`config.mk`:
```
export PLATFORM = ihp-sg13g2
export DESIGN_NAME = fractal_scan_ctrl
export DESIGN_NICKNAME = d
export VERILOG_FILES = /design/src/rtl/fractal_pkg.sv /design/src/rtl/fractal_coord_acc.sv /design/src/rtl/fractal_scan_ctrl.sv
export SDC_FILE = /design/constraint.sdc
export NUM_CORES = 1
export LEC_CHECK = 0
export BUFFER_PORTS_ARGS = -buffer_cell sg13g2_buf_1
export CORE_MARGIN = 20
export CORE_UTILIZATION = 30
export CTS_CLUSTER_DIAMETER = 50
export DETAILED_ROUTE_END_ITERATION = 12
export HOLD_SLACK_MARGIN = 0.02
export PLACE_DENSITY = 0.59
export SLEW_MARGIN = 20
export SYNTH_ARGS = -nofsm -noshare
export SYNTH_HDL_FRONTEND = slang
export SYNTH_SLANG_ARGS = --single-unit
```
`constraint.sdc`:
```
create_clock -name Clk_100M -period 3.6 [get_ports Clk_100M]
set_input_delay 0.54 -clock Clk_100M [delete_from_list [all_inputs] [get_ports Clk_100M]]
set_output_delay 0.54 -clock Clk_100M [all_outputs]
set_load 0.005 [all_outputs]
```
`src/rtl/fractal_pkg.sv`:
```
// rtl/fractal_pkg.sv - shared types and constants for the fractal scan controller
//
// Purpose: coordinate and iteration-count types, scan FSM state encoding, and
//          the saturated iteration value written for pixels that never return.
// Ports:   none (package)

package fractal_pkg;

  localparam int COORD_W = 16;
  localparam int ITER_W  = 8;

  // Signed Q4.12 complex-plane coordinate component.
  typedef logic signed [COORD_W-1:0] coord_t;
  typedef logic [ITER_W-1:0]         iter_t;

  // Count reported for a pixel treated as inside the set.
  localparam iter_t ITER_MAX = '1;

  typedef enum logic [2:0] {
    ST_IDLE,
    ST_ISSUE,
    ST_WAIT,
    ST_WRITE,
    ST_DONE
  } scan_state_e;

endpackage

```
`src/rtl/fractal_coord_acc.sv`:
```
// rtl/fractal_coord_acc.sv - pixel position counters and coordinate accumulators
//
// Purpose: tracks col/row of the current pixel, the matching x/y coordinate and
//          the linear framebuffer address, all without multipliers.
// Ports:   clk, rst            clock and asynchronous active-high reset
//          init                load start/step values, zero counters
//          advance             step to the next pixel in raster order
//          start_x..step_y     frame origin and per-column/per-row increments
//          x, y                coordinate of the current pixel
//          addr                row*H_RES + col of the current pixel
//          last                current pixel is the final one of the frame

module fractal_coord_acc
  import fractal_pkg::*;
#(
  parameter int H_RES  = 160,
  parameter int V_RES  = 120,
  parameter int ADDR_W = 15
) (
  input  logic              clk,
  input  logic              rst,
  input  logic              init,
  input  logic              advance,
  input  coord_t            start_x,
  input  coord_t            start_y,
  input  coord_t            step_x,
  input  coord_t            step_y,
  output coord_t            x,
  output coord_t            y,
  output logic [ADDR_W-1:0] addr,
  output logic              last
);

  localparam int CW = (H_RES > 1) ? $clog2(H_RES) : 1;
  localparam int RW = (V_RES > 1) ? $clog2(V_RES) : 1;

  logic [CW-1:0]     col_q, col_d;
  logic [RW-1:0]     row_q, row_d;
  logic [ADDR_W-1:0] addr_q, addr_d;
  coord_t            x_q, x_d, y_q, y_d;
  coord_t            sx_q, sx_d, dx_q, dx_d, dy_q, dy_d;
  logic              end_of_row;

  assign end_of_row = (col_q == CW'(H_RES - 1));

  always_comb begin
    col_d  = col_q;
    row_d  = row_q;
    addr_d = addr_q;
    x_d    = x_q;
    y_d    = y_q;
    sx_d   = sx_q;
    dx_d   = dx_q;
    dy_d   = dy_q;
    if (init) begin
      col_d  = '0;
      row_d  = '0;
      addr_d = '0;
      x_d    = start_x;
      y_d    = start_y;
      sx_d   = start_x;
      dx_d   = step_x;
      dy_d   = step_y;
    end else if (advance) begin
      // Raster order makes the linear address a plain increment.
      addr_d = addr_q + 1'b1;
      if (end_of_row) begin
        col_d = '0;
        row_d = row_q + 1'b1;
        x_d   = sx_q;
        y_d   = y_q + dy_q;
      end else begin
        col_d = col_q + 1'b1;
        x_d   = x_q + dx_q;
      end
    end
  end

  always_ff @(posedge clk or posedge rst) begin
    if (rst) begin
      col_q  <= '0;
      row_q  <= '0;
      addr_q <= '0;
      x_q    <= '0;
      y_q    <= '0;
      sx_q   <= '0;
      dx_q   <= '0;
      dy_q   <= '0;
    end else begin
      col_q  <= col_d;
      row_q  <= row_d;
      addr_q <= addr_d;
      x_q    <= x_d;
      y_q    <= y_d;
      sx_q   <= sx_d;
      dx_q   <= dx_d;
      dy_q   <= dy_d;
    end
  end

  assign x    = x_q;
  assign y    = y_q;
  assign addr = addr_q;
  assign last = end_of_row && (row_q == RW'(V_RES - 1));

endmodule

```
`src/rtl/fractal_scan_ctrl.sv`:
```
// rtl/fractal_scan_ctrl.sv - raster scan sequencer feeding the fractal engine
//
// Purpose: walks an H_RES x V_RES grid, issues one coordinate request per pixel,
//          waits for the iteration count and writes it to the framebuffer.
//          Optional macro FRACTAL_SCAN_TIMEOUT_EN adds a WAIT timeout that
//          writes ITER_MAX after TIMEOUT cycles without a result.
// Ports:   Clk_100M, Reset                clock, asynchronous active-high reset
//          start, startX/Y, stepX/Y       frame start pulse and geometry
//          req_valid/req_ready/req_x/y    coordinate request channel
//          res_valid, res_iter            engine result (one-cycle pulse)
//          fb_we, fb_addr, fb_data        framebuffer write port
//          busy, done                     scan status, end-of-frame pulse

module fractal_scan_ctrl
  import fractal_pkg::*;
#(
  parameter int H_RES  = 160,
  parameter int V_RES  = 120,
  parameter int ADDR_W = 15
`ifdef FRACTAL_SCAN_TIMEOUT_EN
  ,
  parameter int TIMEOUT = 1023
`endif
) (
  input  logic              Clk_100M,
  input  logic              Reset,
  input  logic              start,
  input  coord_t            startX,
  input  coord_t            startY,
  input  coord_t            stepX,
  input  coord_t            stepY,
  output logic              req_valid,
  output coord_t            req_x,
  output coord_t            req_y,
  input  logic              req_ready,
  input  logic              res_valid,
  input  iter_t             res_iter,
  output logic              fb_we,
  output logic [ADDR_W-1:0] fb_addr,
  output iter_t             fb_data,
  output logic              busy,
  output logic              done
);

  scan_state_e state_q, state_d;
  logic        req_valid_q, req_valid_d;
  logic        fb_we_q, fb_we_d;
  logic        busy_q, busy_d;
  logic        done_q, done_d;
  iter_t       data_q, data_d;
  logic        acc_init, acc_advance, acc_last;

`ifdef FRACTAL_SCAN_TIMEOUT_EN
  localparam int TW = $clog2(TIMEOUT + 1);
  logic [TW-1:0] tmo_q, tmo_d;
`endif

  fractal_coord_acc #(
    .H_RES (H_RES),
    .V_RES (V_RES),
    .ADDR_W(ADDR_W)
  ) u_acc (
    .clk    (Clk_100M),
    .rst    (Reset),
    .init   (acc_init),
    .advance(acc_advance),
    .start_x(startX),
    .start_y(startY),
    .step_x (stepX),
    .step_y (stepY),
    .x      (req_x),
    .y      (req_y),
    .addr   (fb_addr),
    .last   (acc_last)
  );

  // Outputs are registered: each *_d is the value for the state being entered.
  always_comb begin
    state_d     = state_q;
    req_valid_d = 1'b0;
    fb_we_d     = 1'b0;
    done_d      = 1'b0;
    busy_d      = busy_q;
    data_d      = data_q;
    acc_init    = 1'b0;
    acc_advance = 1'b0;
`ifdef FRACTAL_SCAN_TIMEOUT_EN
    tmo_d       = '0;
`endif
    case (state_q)
      ST_IDLE: begin
        if (start) begin
          acc_init    = 1'b1;
          busy_d      = 1'b1;
          req_valid_d = 1'b1;
          state_d     = ST_ISSUE;
        end
      end
      ST_ISSUE: begin
        req_valid_d = 1'b1;
        if (req_valid_q && req_ready) begin
          req_valid_d = 1'b0;
          state_d     = ST_WAIT;
        end
      end
      ST_WAIT: begin
        if (res_valid) begin
          data_d  = res_iter;
          fb_we_d = 1'b1;
          state_d = ST_WRITE;
        end
`ifdef FRACTAL_SCAN_TIMEOUT_EN
        else if (tmo_q == TW'(TIMEOUT - 1)) begin
          data_d  = ITER_MAX;
          fb_we_d = 1'b1;
          state_d = ST_WRITE;
        end else begin
          tmo_d = tmo_q + 1'b1;
        end
`endif
      end
      ST_WRITE: begin
        acc_advance = 1'b1;
        if (acc_last) begin
          done_d  = 1'b1;
          state_d = ST_DONE;
        end else begin
          req_valid_d = 1'b1;
          state_d     = ST_ISSUE;
        end
      end
      ST_DONE: begin
        busy_d  = 1'b0;
        state_d = ST_IDLE;
      end
      default: begin
        busy_d  = 1'b0;
        state_d = ST_IDLE;
      end
    endcase
  end

  always_ff @(posedge Clk_100M or posedge Reset) begin
    if (Reset) begin
      state_q     <= ST_IDLE;
      req_valid_q <= 1'b0;
      fb_we_q     <= 1'b0;
      busy_q      <= 1'b0;
      done_q      <= 1'b0;
      data_q      <= '0;
`ifdef FRACTAL_SCAN_TIMEOUT_EN
      tmo_q       <= '0;
`endif
    end else begin
      state_q     <= state_d;
      req_valid_q <= req_valid_d;
      fb_we_q     <= fb_we_d;
      busy_q      <= busy_d;
      done_q      <= done_d;
      data_q      <= data_d;
`ifdef FRACTAL_SCAN_TIMEOUT_EN
      tmo_q       <= tmo_d;
`endif
    end
  end

  assign req_valid = req_valid_q;
  assign fb_we     = fb_we_q;
  assign fb_data   = data_q;
  assign busy      = busy_q;
  assign done      = done_q;

endmodule

```
== Word level (Yosys, flattened, before mapping) ==
Cells that the tools add are included.

* Bits in registers: 125
* Input bits: 77
* Output and inout port bits: 59
* Logic and storage cells: 69

* Add/subtract/negate cells: 5
* Eq/ne operators: 8
* Mux-type cells: 31
* Bitwise logic cells: 1
* Reductions and logical operators: 10

{| class="wikitable"
|+ Operator list
! operator !! count
|-
| 16-bit 2-to-1 mux || 6
|-
| 16-bit adder || 2
|-
| 15-bit 2-to-1 mux || 2
|-
| 8-bit 2-to-1 mux || 3
|-
| 7-bit 2-to-1 mux || 3
|-
| 15-bit by 1-bit adder with 15-bit output (second input constant) || 1
|-
| 3-bit 2-to-1 mux || 4
|-
| 3-bit case mux with 4 select lines || 1
|-
| 1-bit 2-to-1 mux || 10
|-
| 8-bit by 1-bit adder with 8-bit output (second input constant) || 1
|-
| 8-bit equality test (second input constant) || 1
|-
| 7-bit by 1-bit adder with 7-bit output (second input constant) || 1
|-
| 7-bit equality test (second input constant) || 1
|-
| 3-bit by 2-bit equality test with 1-bit output (second input constant) || 2
|-
| 2-bit inequality test (second input constant) || 3
|-
| 2-bit AND reduction || 3
|-
| 2-bit nonzero test || 2
|-
| 3-bit by 1-bit equality test with 1-bit output (second input constant) || 1
|-
| 3-bit logical NOT || 1
|-
| 1-bit case mux with 3 select lines || 1
|-
| 3-bit AND reduction || 1
|-
| 3-bit OR reduction || 1
|-
| 1-bit logical AND || 2
|-
| 1-bit case mux with 2 select lines || 1
|-
| 1-bit inverter || 1
|}

== Depth between registers and ports, before layout ==
Gate-level depths: netlist of run 1.

* Word-level depth: 4
* Gate-level depth with buffers: 13
* Mapped depth without buffers: 12

== Cells and area by module ==
From an unflattened synthesis of run 1, not the netlist that was laid out.

* Cell total of the unflattened synthesis: 726
* Area total of the unflattened synthesis: 12161.1 um^2

{| class="wikitable"
|+ Modules (own cells, without submodules)
! module !! instances !! cells an instance !! area each (um^2)
|-
| fractal_coord_acc || 1 || 679 || 11045.2
|-
| fractal_scan_ctrl || 1 || 47 || 1115.9
|}

== Worst setup path before layout of run 1 ==
No wires, ideal clock.

* Path kind: register to register
* Start point: register u_acc.x_q[1] (netlist: u_acc.x[1])
* End point: register u_acc.x_q[13] (netlist: u_acc.x[13])
* Library setup time: 0.126 ns
* Data arrival time: 1.816 ns
* Setup slack: 1.658 ns
* Cell stages (with the launch flop): 13
* Buffers on the path: 0
* Period minus slack after synthesis: 1.942 ns
* Cell sequence: dfrbpq_1 -> a22oi_1 -> or4_1 -> a221oi_1 -> or4_1 -> a221oi_1 -> nor4_2 -> a21o_1 -> o21ai_1 -> a21oi_2 -> xnor2_1 -> a21o_1 -> a22oi_1

* Longest elaborated chain between the ends: 4

{| class="wikitable"
|+ RTL lines
! item !! RTL line !! RTL
|-
| from (decl) || fractal_coord_acc.sv:40 || <nowiki>coord_t x_q, x_d, y_q, y_d;</nowiki>
|-
| from (signal assigned) || fractal_coord_acc.sv:84 || <nowiki>x_q <= '0;</nowiki>
|-
| from (signal assigned) || fractal_coord_acc.sv:93 || <nowiki>x_q <= x_d;</nowiki>
|-
| 16-bit adder || fractal_coord_acc.sv:74 || <nowiki>x_d = x_q + dx_q;</nowiki>
|-
| 16-bit 2-to-1 mux || fractal_coord_acc.sv:67 || <nowiki>if (end_of_row) begin</nowiki>
|-
| 16-bit 2-to-1 mux || fractal_coord_acc.sv:64 || <nowiki>end else if (advance) begin</nowiki>
|-
| 16-bit 2-to-1 mux || fractal_coord_acc.sv:55 || <nowiki>if (init) begin</nowiki>
|}

No other way between the ends. The select of a mux whose other input is x is not followed.
A chain may end at the register's enable or synchronous reset.

== Worst setup path in the final report of run 1 ==
* Start point: register u_acc.dy_q[2]
* End point: register u_acc.y_q[15] (netlist: u_acc.y[15])

* Longest elaborated chain between the ends: 4

{| class="wikitable"
|+ RTL lines
! item !! RTL line !! RTL
|-
| from (decl) || fractal_coord_acc.sv:41 || <nowiki>coord_t sx_q, sx_d, dx_q, dx_d, dy_q, dy_d;</nowiki>
|-
| from (signal assigned) || fractal_coord_acc.sv:97 || <nowiki>dy_q <= dy_d;</nowiki>
|-
| 16-bit adder || fractal_coord_acc.sv:71 || <nowiki>y_d = y_q + dy_q;</nowiki>
|-
| 16-bit 2-to-1 mux || fractal_coord_acc.sv:67 ||
|-
| 16-bit 2-to-1 mux || fractal_coord_acc.sv:64 ||
|-
| 16-bit 2-to-1 mux || fractal_coord_acc.sv:55 ||
|-
| to (signal assigned) || fractal_coord_acc.sv:94 || <nowiki>y_q <= y_d;</nowiki>
|-
| to (decl) || fractal_coord_acc.sv:40 ||
|}

No other way between the ends. The select of a mux whose other input is x is not followed.

==> impl_metrics.ini, run 1 <==
[logic_synthesis]
synth_fp_nets = 841
synth.distinct_cells = 32
yosys_register_bits = 125
yosys_warnings = 1
synth_area_um2 = 12500
seq_area_frac_synth_pct = 49.2
ys.flop_type = dfrbpq_1
syn_area_per_cell_um2 = 16.3
synthCells = 764

[worst_setup_path]
crit_chain = or2_1, and4_1, nor4_1, nor4_2, a221oi_1, nor3_1, o21ai_1, nand3_1, a21oi_1, mux2_1, and3_1, or3_1
critPathMaxFanout = 7
crit_cells = 12
crit_path_max_incr_delay_ns = 0.29
cp.buffers_inverters = 0
endpoint_kind = flip-flop
r2r_cells = 12
cp.required_ns = 3.85
crit_family = simple AND/OR/NAND/NOR gates
path_class = reg2reg
critPathLaunchType = flip-flop
crit_arrival_ns = 2.44
critPathSlowestCell = a221oi_1

[grt]
overflow = 0
grtUsageTotal_pct = 5.92
antenna_found_initial = 0
grt_pass1_wl_um = 40100
grt_pass1_vias = 5946
grt_max_degree = 17

[cells_and_area]
multi_input_area_um2 = 5780
ff_latch_area_um2 = 6120
nets = 1041
design_area_um2 = 15000
drive_gt1_share_pct = 5.80
diodes = 0
area_delta_synth_final_pct = 20.5
fin_util_pct = 36.8
fillers = 2609
instances_no_fill = 965
mostFrequentLayoutCell = buf_1
final_cell_mix = buf_1 (194), dfrbpq_1 (125), nor2_1 (100), o21ai_1 (83), nand2_1 (77)

[die]
core_um2 = 40800
nWellTaps = 0
rows = 53
die_w_um = 244
fp.dieH_um = 244
io_pins = 136
initial_core_util_pct = 30.5
die_area_um2 = 59400

[routing]
remaining_drc_errors = 0
drt_iter0_drc = 189
wl_per_cell_um = 27.1
avgViaCountPerCell = 5.90
wl_um = 26200
dr.pass1.iters = 4
antenna_left = 0
num_vias = 5689

[hold_path]
hold_depth = 1
hold_path.class = reg2reg

[placed_design]
placed_area_um2 = 13500
dp_hpwl_um = 20500
io_buffers = 135
gp_congestion = 0.512
placed_cells = 913

[clock_network]
cts.repair.resized = 0
cts.sinks = 125
postCtsSetupBuffers = 0
clk_latency_ns = 0.37
h-tree-depth = 5
postCtsHoldBufs = 0
cts_tree = done
clkTransAtPathRegs_ns = 0.02
cts_root_buf = buf_8
cts-buffers-inserted = 49
clk_path_buf_depth = 3

[sta]
slew_violations = 0
fin_crit_sh_pct = 61.0
period_minus_slack_ns = 2.20
max_freq_ghz = 0.455
relSlewSlack_pct = 79.7
drv_fanout = 1
tightest_slew_ns = 0.509
clock_skew_ns = 0.00598
finalHoldViolations = 0
fin_tns_setup_ns = 0
setup_viol = 0
rsz0062_at_grt = no

[power_and_ir_drop]
ir_worst_vdd_v = 0.00496
leakagePower_nw = 1690
powerDensity_nw_per_um2 = 441

[status]
status = finished, violations left
violations = max-fanout violations

[job]
cap_viol_max_count = 0
[cells by family (layout without fill, tap and decap cells)]
family                    Yosys count  count (layout)  share of synthesized area, %
AOI/OAI and AO/OA                 161             161                          12.6
and+or+nand+nor                   294             294                          20.1
xor gates and xnor gates           71              71                          8.28
buffers and inverters              75             276                          4.36
DFF                               125             125                          49.2
muxes                              38              38                          5.55
[routing by layer]
metal / routed length [um] / vias up / part of all wire (%) / track usage (%)
Metal2: 14000 / 2539 / 53 / 14.2
Metal1: - / 3101 / - / -
Metal3: 12000 / 49 / 46 / 9.86
Metal4: 192 / 0 / 0.73 / 0
Metal5: 0 / - / 0 / 0
[state kept, by name, summed over array words and instances, names as in the netlist]
signal       cells
busy             1
done             1
fb_data          8
fb_we            1
req_valid        1
state_q          3
u_acc.addr      15
u_acc.col_q      8
u_acc.dx_q      16
u_acc.dy_q      16
u_acc.row_q      7
u_acc.sx_q      16
u_acc.x         16
u_acc.y         16
[worst register-to-register path, stage by stage (launching register included)]
cell and delay, ns:
dfrbpq_1 0.21, or2_1 0.15, and4_1 0.11, nor4_1 0.19, nor4_2 0.13, a221oi_1 0.29
nor3_1 0.13, o21ai_1 0.21, nand3_1 0.12, a21oi_1 0.11, mux2_1 0.19, and3_1 0.09
or3_1 0.14
[through the flow]
stage               setup slack [ns]  total power [mW]  hold WS (ns)
floorplan                      0.713              4.30         0.254
global placement                1.49              4.76         0.267
detailed placement              1.42              4.79         0.272
CTS                             1.41              6.66         0.278
global route                    1.24              7.01         0.302
finish                          1.40              6.61         0.282
[path summary, 6_finish.rpt]
| path | start | end | slack (ns) |
|---|---|---|---|
| min | state_q[2]$_DFFE_PP0P_ | state_q[1]$_DFFE_PP0P_ | 0.28 |
| min reg2reg | state_q[2]$_DFFE_PP0P_ | state_q[1]$_DFFE_PP0P_ | 0.28 |
| max in group asynchronous | Reset | u_acc.dy_q[12]$_DFFE_PP0P_ | 2.26 |
| max reg2reg | u_acc.dy_q[2]$_DFFE_PP0P_ | u_acc.y[15]$_DFFE_PP0P_ | 1.40 |
| min in group asynchronous | Reset | fb_data[4]$_DFFE_PP0P_ | 0.56 |
| max | u_acc.dy_q[2]$_DFFE_PP0P_ | u_acc.y[15]$_DFFE_PP0P_ | 1.40 |
[synthesized netlist by cell type (2+ instances only)]
library cell	count	area share (%)
dfrbpq_1	125	49
nor2_1	100	5.8
o21ai_1	83	6.0
nand2_1	77	4.5
a21oi_1	43	3.1
xnor2_1	43	5.0
buf_1	39	2.3
mux2_1	37	5.4
inv_1	30	1.3
xor2_1	28	3.3
and2_1	21	1.5
a22oi_1	20	1.7
nand3_1	19	1.4
nor3_1	17	1.2
nand4_1	11	0.96
or2_1	8	0.58
a21o_1	7	0.71
a221oi_1	7	0.82
nand2b_1	7	0.51
or3_1	7	0.71
and3_1	5	0.51
buf_4	5	0.58
nor2b_1	5	0.36
nor4_1	4	0.35
nand3b_1	3	0.31
or3_2	3	0.35
or4_1	3	0.35
and4_1	2	0.23
nor4_2	2	0.35
[power breakdown]
group	internal [mW]	switching, mW	total (mW)
clock	1.32	0.519	1.84
sequential	2.59	0.354	2.95
combinational	0.854	0.969	1.82
total	4.76	1.84	6.61
[final cells by class]
type	count	share of cell area, %
clock inverters	3	0.109
flip-flops and latches	125	40.8
clock buffers	49	10.0
multi-input cells	564	38.6
inverters	30	1.09
repair buffers	194	9.39
Note: power is estimated with default switching activity, not from simulation.
==> run 2: changes to the inputs <==
Settings changed: ABC_AREA from default to 1, PLACE_DENSITY 0.59 to 0.61.
Clock period 3.6 ns to 2 ns, I/O delays scaled along.
==> impl_metrics.ini, run 2 <==
[status]
status = finished, violations left
violations = max-fanout violations

[sta]
clock_skew_ns = 0.0108
setup_viol = 0
drv_fanout = 1
fin_tns_setup_ns = 0
fin_crit_sh_pct = 93.8
rsz0062_at_grt = yes
tightest_slew_ns = 0.326
relSlewSlack_pct = 87.0
slew_violations = 0
max_freq_ghz = 0.533
period_minus_slack_ns = 1.88
finalHoldViolations = 0

[logic_synthesis]
synth_top_area_share_pct = 51.5
synthCells = 766
seq_area_frac_synth_pct = 51.5
synth_most_common_cell = dfrbpq_1
yosys.area.top_type = dfrbpq_1
synth_comb_area_leader = simple AND/OR/NAND/NOR gates
synthSimpleGateAreaFrac_pct = 22.4
ys.flop_type = dfrbpq_1
ys_top_cells_by_count = dfrbpq_1 (125), nand2_1 (114), inv_1 (98), nor2_1 (75), o21ai_1 (56)
synth_area_um2 = 11900
synth_area_leaders = dfrbpq_1 (51%), nand2_1 (7.0%), mux2_1 (5.3%), nor2_1 (4.6%), inv_1 (4.5%)
syn_area_per_cell_um2 = 15.5
synth_fp_nets = 843
synthMuxAreaShare_pct = 5.34
synth_compound_area_share_pct = 11.2
synth.distinct_cells = 29
synthXorXnorAreaFrac_pct = 3.17
yosys_warnings = 1
yosys_register_bits = 125

[clock_network]
cts.sinks = 125
clkTransAtPathRegs_ns = 0.02
clk_latency_ns = 0.37
clk_path_buf_depth = 3
cts-buffers-inserted = 49
cts_root_buf = buf_8
postCtsHoldBufs = 0
cts.repair.resized = 0
cts_tree = done
h-tree-depth = 5

[die]
io_pins = 136
core_um2 = 38300
initial_core_util_pct = 31.0
nWellTaps = 0
fp.dieH_um = 239
die_area_um2 = 57200
die_w_um = 239
rows = 51

[worst_setup_path]
cp.required_ns = 2.25
crit_arrival_ns = 2.13
critPathLaunchType = flip-flop
endpoint_kind = flip-flop
critPathMaxFanout = 3
path_class = reg2reg

[grt]
grt_pass1_wl_um = 40000
overflow = 0
antenna_found_initial = 0
grt_max_degree = 17
grtUsageTotal_pct = 6.05
grt_pass1_vias = 5999

[placed_design]
dp_hpwl_um = 20300
io_buffers = 135
placed_cells = 943
gp_congestion = 0.532

[routing]
wl_metal2_um = 13000
route.metal3.wl_um = 12300
wl_um = 25600
avgViaCountPerCell = 5.66
antenna_left = 0
wl_per_cell_um = 25.7
dr.pass1.iters = 4
wl_metal4_um = 267
remaining_drc_errors = 0
drt_iter0_drc = 246
num_vias = 5643

[cells_and_area]
diodes = 0
instances_no_fill = 997
fin_util_pct = 38.4
area_delta_synth_final_pct = 23.6
mostFrequentLayoutCell = buf_1
final_cell_mix = buf_1 (203), dfrbpq_1 (125), nand2_1 (114), inv_1 (100), nor2_1 (75)
drive_gt1_share_pct = 8.93
nets = 1073

[power_and_ir_drop]
pwr-share-seq_pct = 42.8
powerDensity_nw_per_um2 = 828
clkPwrFrac_pct = 27.4
power_mw = 12.2
p_sw_mw = 3.41
intPower_mw = 8.75
switching_share_pct = 28.0
ir_worst_vdd_v = 0.0143
leakagePower_nw = 1570
comb_power_share_pct = 29.9

[job]
cap_viol_max_count = 0

[hold_path]
hold_path.class = in2reg
[run 2: changes by cell type after synthesis, moves of 17 or more]
cell,before,now
inv_1,30,98
nand2_1,77,114
xnor2_1,43,9
nand2_2,0,31
o21ai_1,83,56
nor2_1,100,75
nand3_1,19,38
and2_1,21,3
buf_1,39,22
[run 2: critical path, stage by stage (launching register included)]
cell,delay (ns)
dfrbpq_1,0.19
nand2_2,0.08
o21ai_1,0.16
nand2_2,0.07
nand2_2,0.04
nand2_2,0.06
nand2_2,0.04
nand2_2,0.05
nand2_2,0.06
nand2_2,0.05
nand2_2,0.05
nand2_2,0.07
nand2_2,0.05
nand3_1,0.13
buf_1,0.11
nand2_2,0.04
nand2_2,0.05
nand2b_2,0.04
nand3b_1,0.12
nand2b_2,0.06
nand2_2,0.04
nand2_1,0.03
nand3_1,0.08
nand2_1,0.05
nand2_2,0.04
[run 2: through the flow]
| step | worst slack, ns | hold WS [ns] | cell area, um2 |
|---|---|---|---|
| floorplan | 0.381 | 0.263 | 11900 |
| global placement | 0.202 | 0.275 | 13200 |
| detailed placement | 0.185 | 0.276 | 13200 |
| CTS | 0.175 | 0.0815 | 14700 |
| global route | -0.0160 | 0.0727 | 14700 |
| finish | 0.124 | 0.110 | 14700 |
[run 2: path summary, 6_finish.rpt]
kind,start,to,slack [ns],depth (start not counted)
worst max-delay path,u_acc.y[0]$_DFFE_PP0P_,u_acc.y[14]$_DFFE_PP0P_,0.12,24
min in group asynchronous,Reset,u_acc.addr[14]$_DFFE_PP0P_,0.24,2
worst min-delay path,startX[10],u_acc.sx_q[10]$_DFFE_PP0P_,0.11,3
max in group asynchronous,Reset,state_q[2]$_DFFE_PP0P_,1.23,4
worst min register to register,u_acc.col_q[4]$_DFFE_PP0P_,u_acc.col_q[4]$_DFFE_PP0P_,0.29,1
worst max register to register,u_acc.y[0]$_DFFE_PP0P_,u_acc.y[14]$_DFFE_PP0P_,0.12,24
[run 2: power by group through the flow]
stage | logic (mW) | registers (mW) | clock network, mW
final | 3.63 | 5.20 | 3.33
after global routing | 4.09 | 5.30 | 3.50
after CTS | 3.65 | 5.22 | 3.36
after detailed placement | 3.62 | 5.24 | 0
after global placement | 3.57 | 5.23 | 0
after floorplan | 2.73 | 5.13 | 0
[run 2: area by class of cell]
class / instances / area (um2)
Inverter: 98 / 535
Sequential cell: 125 / 6120
Clock buffer: 49 / 1500
Clock inverter: 3 / 16.3
Multi-Input combinational cell: 516 / 5000
Timing Repair Buffer: 206 / 1520
Fill cell: 2403 / 23600
[run 2: cell families after synthesis]
family / count (synthesis)
and+or+nand+nor: 317
AOI/OAI and AO/OA: 138
DFF: 125
buffers and inverters: 125
muxes: 35
xor gates and xnor gates: 26
[run 2: timing repair]
action | CTS | global route
setup endpoints to repair | 0 | 1
setup buffers | 0 | 2
hold endpoints to repair | 0 | 0
[run 2: routing by layer]
metal   share of wire [%]  vias up  GRT usage (%)
Metal5               0.20        -              0
Metal4                1.0        2         0.0378
Metal3                 48       63           10.6
Metal2                 51     2510           13.8
Metal1                  -     3068              -
